<file path="src/rtl/cpu_pkg.sv">
// Shared CPU definitions: fetch FSM states, opcode classes, jump conditions.
package cpu_pkg;

  // Fetch/decode FSM states.
  typedef enum logic [2:0] {
    StFetch1,
    StFetch2,
    StDecode,
    StIssue,
    StHalt
  } fetch_state_e;

  // Opcode class lives in opcode1[7:6]. ALU is any 1x pattern.
  localparam logic [1:0] OpClassMem    = 2'b00;
  localparam logic [1:0] OpClassJump   = 2'b01;
  localparam logic       OpClassAluBit = 1'b1;

  // Jump condition field, opcode1[5:4].
  typedef enum logic [1:0] {
    JmpAlways  = 2'b00,
    JmpZero    = 2'b01,
    JmpCarry   = 2'b10,
    JmpNotZero = 2'b11
  } jump_cond_e;

  // Default opcode1 value that stops fetching.
  localparam logic [7:0] HaltOpDefault = 8'h00;

  // True when the jump condition holds for the current ALU flags.
  function automatic logic jump_cond_met(jump_cond_e cond, logic zero_f, logic carry_f);
    logic met;
    unique case (cond)
      JmpAlways:  met = 1'b1;
      JmpZero:    met = zero_f;
      JmpCarry:   met = carry_f;
      JmpNotZero: met = ~zero_f;
      default:    met = 1'b0;
    endcase
    return met;
  endfunction

  // True when the opcode belongs to the jump class.
  function automatic logic is_jump_op(logic [7:0] op);
    return op[7:6] == OpClassJump;
  endfunction

endpackage

</file>
<file path="src/rtl/instr_fetch_unit.sv">
// Two-byte instruction fetch unit: fetches opcode1/opcode2 from ROM, resolves
// conditional jumps locally and hands all other instructions to the controller.
module instr_fetch_unit
  import cpu_pkg::*;
#(
  parameter int unsigned ADDR_W  = 8,
  parameter logic [7:0]  HALT_OP = HaltOpDefault
) (
  input  logic              clk,
  input  logic              res,
  output logic [ADDR_W-1:0] rom_addr,
  input  logic [7:0]        rom_data,
  output logic [7:0]        opcode1,
  output logic [7:0]        opcode2,
  output logic              instr_valid,
  input  logic              instr_ready,
  input  logic              zero_f,
  input  logic              carry_f,
  output logic [ADDR_W-1:0] pc,
  output logic              jump_taken,
  output logic              halted
);

  fetch_state_e      state_q, state_d;
  logic [ADDR_W-1:0] pc_q, pc_d;
  logic [7:0]        op1_q, op1_d;
  logic [7:0]        op2_q, op2_d;
  logic              jump_q, jump_d;

  logic dec_halt;
  logic dec_jump;
  logic dec_take;

  // Decode of the held instruction; only acted upon in StDecode.
  always_comb begin
    dec_halt = (op1_q == HALT_OP);
    dec_jump = is_jump_op(op1_q);
    dec_take = jump_cond_met(jump_cond_e'(op1_q[5:4]), zero_f, carry_f);
  end

  // State register.
  always_ff @(posedge clk or posedge res) begin
    if (res) begin
      state_q <= StFetch1;
    end else begin
      state_q <= state_d;
    end
  end

  // Next-state logic. Halt wins over the jump class if HALT_OP encodes a jump.
  always_comb begin
    state_d = state_q;
    unique case (state_q)
      StFetch1: state_d = StFetch2;
      StFetch2: state_d = StDecode;
      StDecode: begin
        if (dec_halt) begin
          state_d = StHalt;
        end else if (dec_jump) begin
          state_d = StFetch1;
        end else begin
          state_d = StIssue;
        end
      end
      StIssue: begin
        if (instr_ready) begin
          state_d = StFetch1;
        end
      end
      StHalt:  state_d = StHalt;
      default: state_d = StFetch1;
    endcase
  end

  // Datapath next values: byte capture, pc advance and jump target load.
  always_comb begin
    pc_d   = pc_q;
    op1_d  = op1_q;
    op2_d  = op2_q;
    jump_d = 1'b0;
    unique case (state_q)
      StFetch1: begin
        op1_d = rom_data;
        pc_d  = pc_q + ADDR_W'(1);
      end
      StFetch2: begin
        op2_d = rom_data;
        pc_d  = pc_q + ADDR_W'(1);
      end
      StDecode: begin
        // Not-taken jumps leave pc pointing past the instruction already.
        if (!dec_halt && dec_jump && dec_take) begin
          pc_d   = ADDR_W'(op2_q);
          jump_d = 1'b1;
        end
      end
      default: ;
    endcase
  end

  // Datapath registers.
  always_ff @(posedge clk or posedge res) begin
    if (res) begin
      pc_q   <= '0;
      op1_q  <= 8'h00;
      op2_q  <= 8'h00;
      jump_q <= 1'b0;
    end else begin
      pc_q   <= pc_d;
      op1_q  <= op1_d;
      op2_q  <= op2_d;
      jump_q <= jump_d;
    end
  end

  // Outputs. jump_taken is high during the first fetch cycle at the target.
  always_comb begin
    rom_addr    = pc_q;
    pc          = pc_q;
    opcode1     = op1_q;
    opcode2     = op2_q;
    jump_taken  = jump_q;
    instr_valid = (state_q == StIssue);
    halted      = (state_q == StHalt);
  end

endmodule
</file>
<file path="config.mk">
export PLATFORM = asap7
export DESIGN_NAME = instr_fetch_unit
export DESIGN_NICKNAME = d
export VERILOG_FILES = /design/src/rtl/cpu_pkg.sv /design/src/rtl/instr_fetch_unit.sv
export SDC_FILE = /design/constraint.sdc
export NUM_CORES = 1
export LEC_CHECK = 0
export ABC_AREA = 1
export BUFFER_PORTS_ARGS = -buffer_cell BUFx2_ASAP7_75t_R
export CAP_MARGIN = 20
export CORE_AREA = 1 1 9 9.2
export CORNER = TC
export DETAILED_ROUTE_END_ITERATION = 8
export DIE_AREA = 0 0 10 10.2
export MAX_ROUTING_LAYER = M5
export SLEW_MARGIN = 15
export SYNTH_ARGS = -nofsm -noshare
export SYNTH_HDL_FRONTEND = slang
export SYNTH_SLANG_ARGS = --single-unit
</file>
<file path="constraint.sdc">
# times in ps, capacitances in fF
create_clock -name clk -period 270 [get_ports clk]
set_clock_uncertainty 10 [all_clocks]
set_input_delay 54 -clock clk [delete_from_list [all_inputs] [get_ports clk]]
set_output_delay 54 -clock clk [all_outputs]
set_load 2 [all_outputs]
</file>
==> metrics <==
CTS root buf=BUFx2; 1st-pass router iterations=3; max-cap violations=0; port buffer count=47; Clk Latency, worst-skew pair=53 ps; GRT Overall Usage=0.0773; # rows=30; VDD IR max=0.00512 V; via count=1801; DRC viols=0; class of the tightest hold or removal check=in2reg; Clock Path Buffers=2; count leader, synth=INVx1; slew margin rel.=0.699; Psw=0.401 mW; switching fraction of total power=0.466; Crit Path Category=reg2out; Critical Path Start=state_q[0]$_DFFE_PP0P_; Least-Margin Pin Slew=96.3 ps; CTS tree=done; largest area contributor in the netlist=DFFASRHQNx1; Setup WS post-layout=3.96 ps; die area=102 µm²; synth top area cells=DFFASRHQNx1 43%, NOR2x1 7.2%, AO21x1 6.4%; I/O pin cnt=48; dominant synthesized flop cell=DFFASRHQNx1; Worst path max stage delay=73 ps; vias in the first global route=1747; fillers=382; count of final setup violators=0; fin. max-slew vios=0; Crit. End Element=output pin; area of the mapped netlist=24.5 µm²; Pwr per Cell Area=27400 nW/µm²; post-route design area=31.4 µm²; floorplan core area=64.3 µm²; first-pass GRT wire length=774 µm; Final Hold Vio Count=0; Multi-input gate area=11.1 µm²; register share of total power=0.300; Ant. Diodes=0; CP cell instances=BUFx3 > AND3x1 > BUFx3; placed wire-length estimate=370 µm; internal power=0.459 mW; dpl ws=21.5 ps; YS warnings=1; crit-path max FO=3; most used cell, CP=BUFx3; Async SR Flop Fraction=1.00; FF+latch count, synth=28; clock share of power=0.056; Layout Utilization=0.489; Post-CTS Hold Buffers=0; routed wire length=473 µm; post-synth top area share=0.434; hold path startpoint=rom_data[3]; Clock Sinks=28; Pwr Total=0.860 mW; Final Wtd Congestion=0.571; Final #Nets=282; drt first-iter violations=58; Fmax=3760 MHz; # placed instances=315; Logic pwr share=0.643; largest net degree at the start of global routing=29; Synth top cells by count=31 x INVx1, 28 x DFFASRHQNx1, 20 x NOR2x1; die height=10.2 µm; RSZ-0062 raised after global routing=yes; M2 wire length=196 µm; CTS buffer count=3; share of layout cells above drive strength 1=0.322; wire length on M3=225 µm; Die X=10 µm; status=finished clean; starting density of the core=0.380; Area Overhead vs Synth=28.6%; Worst EP required=206 ps; clock slew at reported path FFs=47 ps; post-synthesis sequential area ratio=0.434; cell leakage power=20.1 nW; H-Tree Depth=1; placed inst area=30.4 µm²; GR Overflow Total=0; non-filler cells, final=327; average wire per standard cell=1.45 µm; Final period util=0.985; Via density=5.51; M4 wire length=26 µm; Final ANT Viol Nets=0; Avg Inst Size Synth=0.130 µm²; Netlist cell types=26; arrival time worst endpoint=202 ps; Critical-path top delay cell=DFFASRHQNx1; Worst R2R Start=state_q[1]$_DFFE_PP0P_; Gate Count Post-Synth=188; Top delay family on crit path=flip-flops; Reg area=10.6 µm²; startpoint type of the worst setup path=register; worst path bufs/invs=2; crit path time final=266 ps
-- path summary, 6_finish.rpt --
| path | endpoint | slack (ps) | depth (start not counted) |
|---|---|---|---|
| min reg2reg | pc[6]$_DFFE_PP0P_ | 49 | 1 |
| max | halted | 4 | 3 |
| max in group asynchronous | pc[6]$_DFFE_PP0P_ | 204 | 3 |
| max reg2reg | pc[6]$_DFFE_PP0P_ | 5 | 7 |
| min | opcode1[3]$_DFFE_PP0P_ | 4 | 2 |
| min in group asynchronous | opcode2[3]$_DFFE_PP0P_ | 10 | 3 |
-- sequential cells by signal, summed over array words and instances, names as in the netlist --
signal and count:
pc 8, opcode2 8, jump_taken 1, opcode1 8
state_q 3
-- cells by family (layout without fill, tap and decap cells) --
| kind of cell | after synthesis | count (layout) | synth area share |
|---|---|---|---|
| simple gates | 65 | 65 | 0.254 |
| buf+inv | 48 | 100 | 0.110 |
| compound gates | 45 | 45 | 0.194 |
| flops | 28 | 28 | 0.434 |
| other cells | 1 | 28 | 0.00179 |
| xor+xnor | 1 | 1 | 0.00656 |
-- metal layers --
layer	part of all wire	track usage	vias up
M4	0.055	0.0164	28
M2	0.41	0.133	986
M1	-	-	714
M6	0	-	0
M3	0.48	0.118	73
M7	0	-	-
M5	0.053	0.0219	0
-- cells in the final DEF, fill, tap and decap left out, types with 5 or more instances in the layout --
master and count:
NAND2x1 16, AO21x1 18, BUFx2 48, BUFx3 15, OAI21x1 10, NOR2x1 20
DFFASRHQNx1 28, AOI21x1 12, INVx1 29, AND2x2 5, TIEHIx1 28, AND3x1 12
-- repair_timing --
action,4_1_cts,5_1_grt
cloned,0,0
setup endpoints to repair,2,6
gates resized for setup,2,2
setup buffers,2,7
-- layout make-up --
cell class | instances | share of cell area
multi-input cells | 111 | 0.353
flip-flops and latches | 28 | 0.338
repair buffers | 62 | 0.155
well taps | 60 | 0.0556
inverters | 35 | 0.0524
tie cells | 28 | 0.0389
clock buffers | 3 | 0.00695
-- stage by stage --
| step | TNS, ps | hold slack (ps) |
|---|---|---|
| 4_1_cts | -0.345 | 4.56 |
| 6_report | 0 | 3.53 |
| 5_1_grt | -0.855 | 2.85 |
| 2_1_floorplan | 0 | 48.8 |
| 3_5_place_dp | 0 | 52.1 |
| 3_3_place_gp | 0 | 51.7 |
-- power by group through the flow --
stage | registers, mW | clock network [mW] | logic [mW]
after floorplan | 0.262 | 0 | 0.424
after global placement | 0.266 | 0 | 0.527
after detailed placement | 0.267 | 0 | 0.527
after CTS | 0.260 | 0.0491 | 0.536
after global routing | 0.263 | 0.0515 | 0.587
final | 0.258 | 0.0486 | 0.553
No activity file was read; power rests on OpenSTA's default activity.
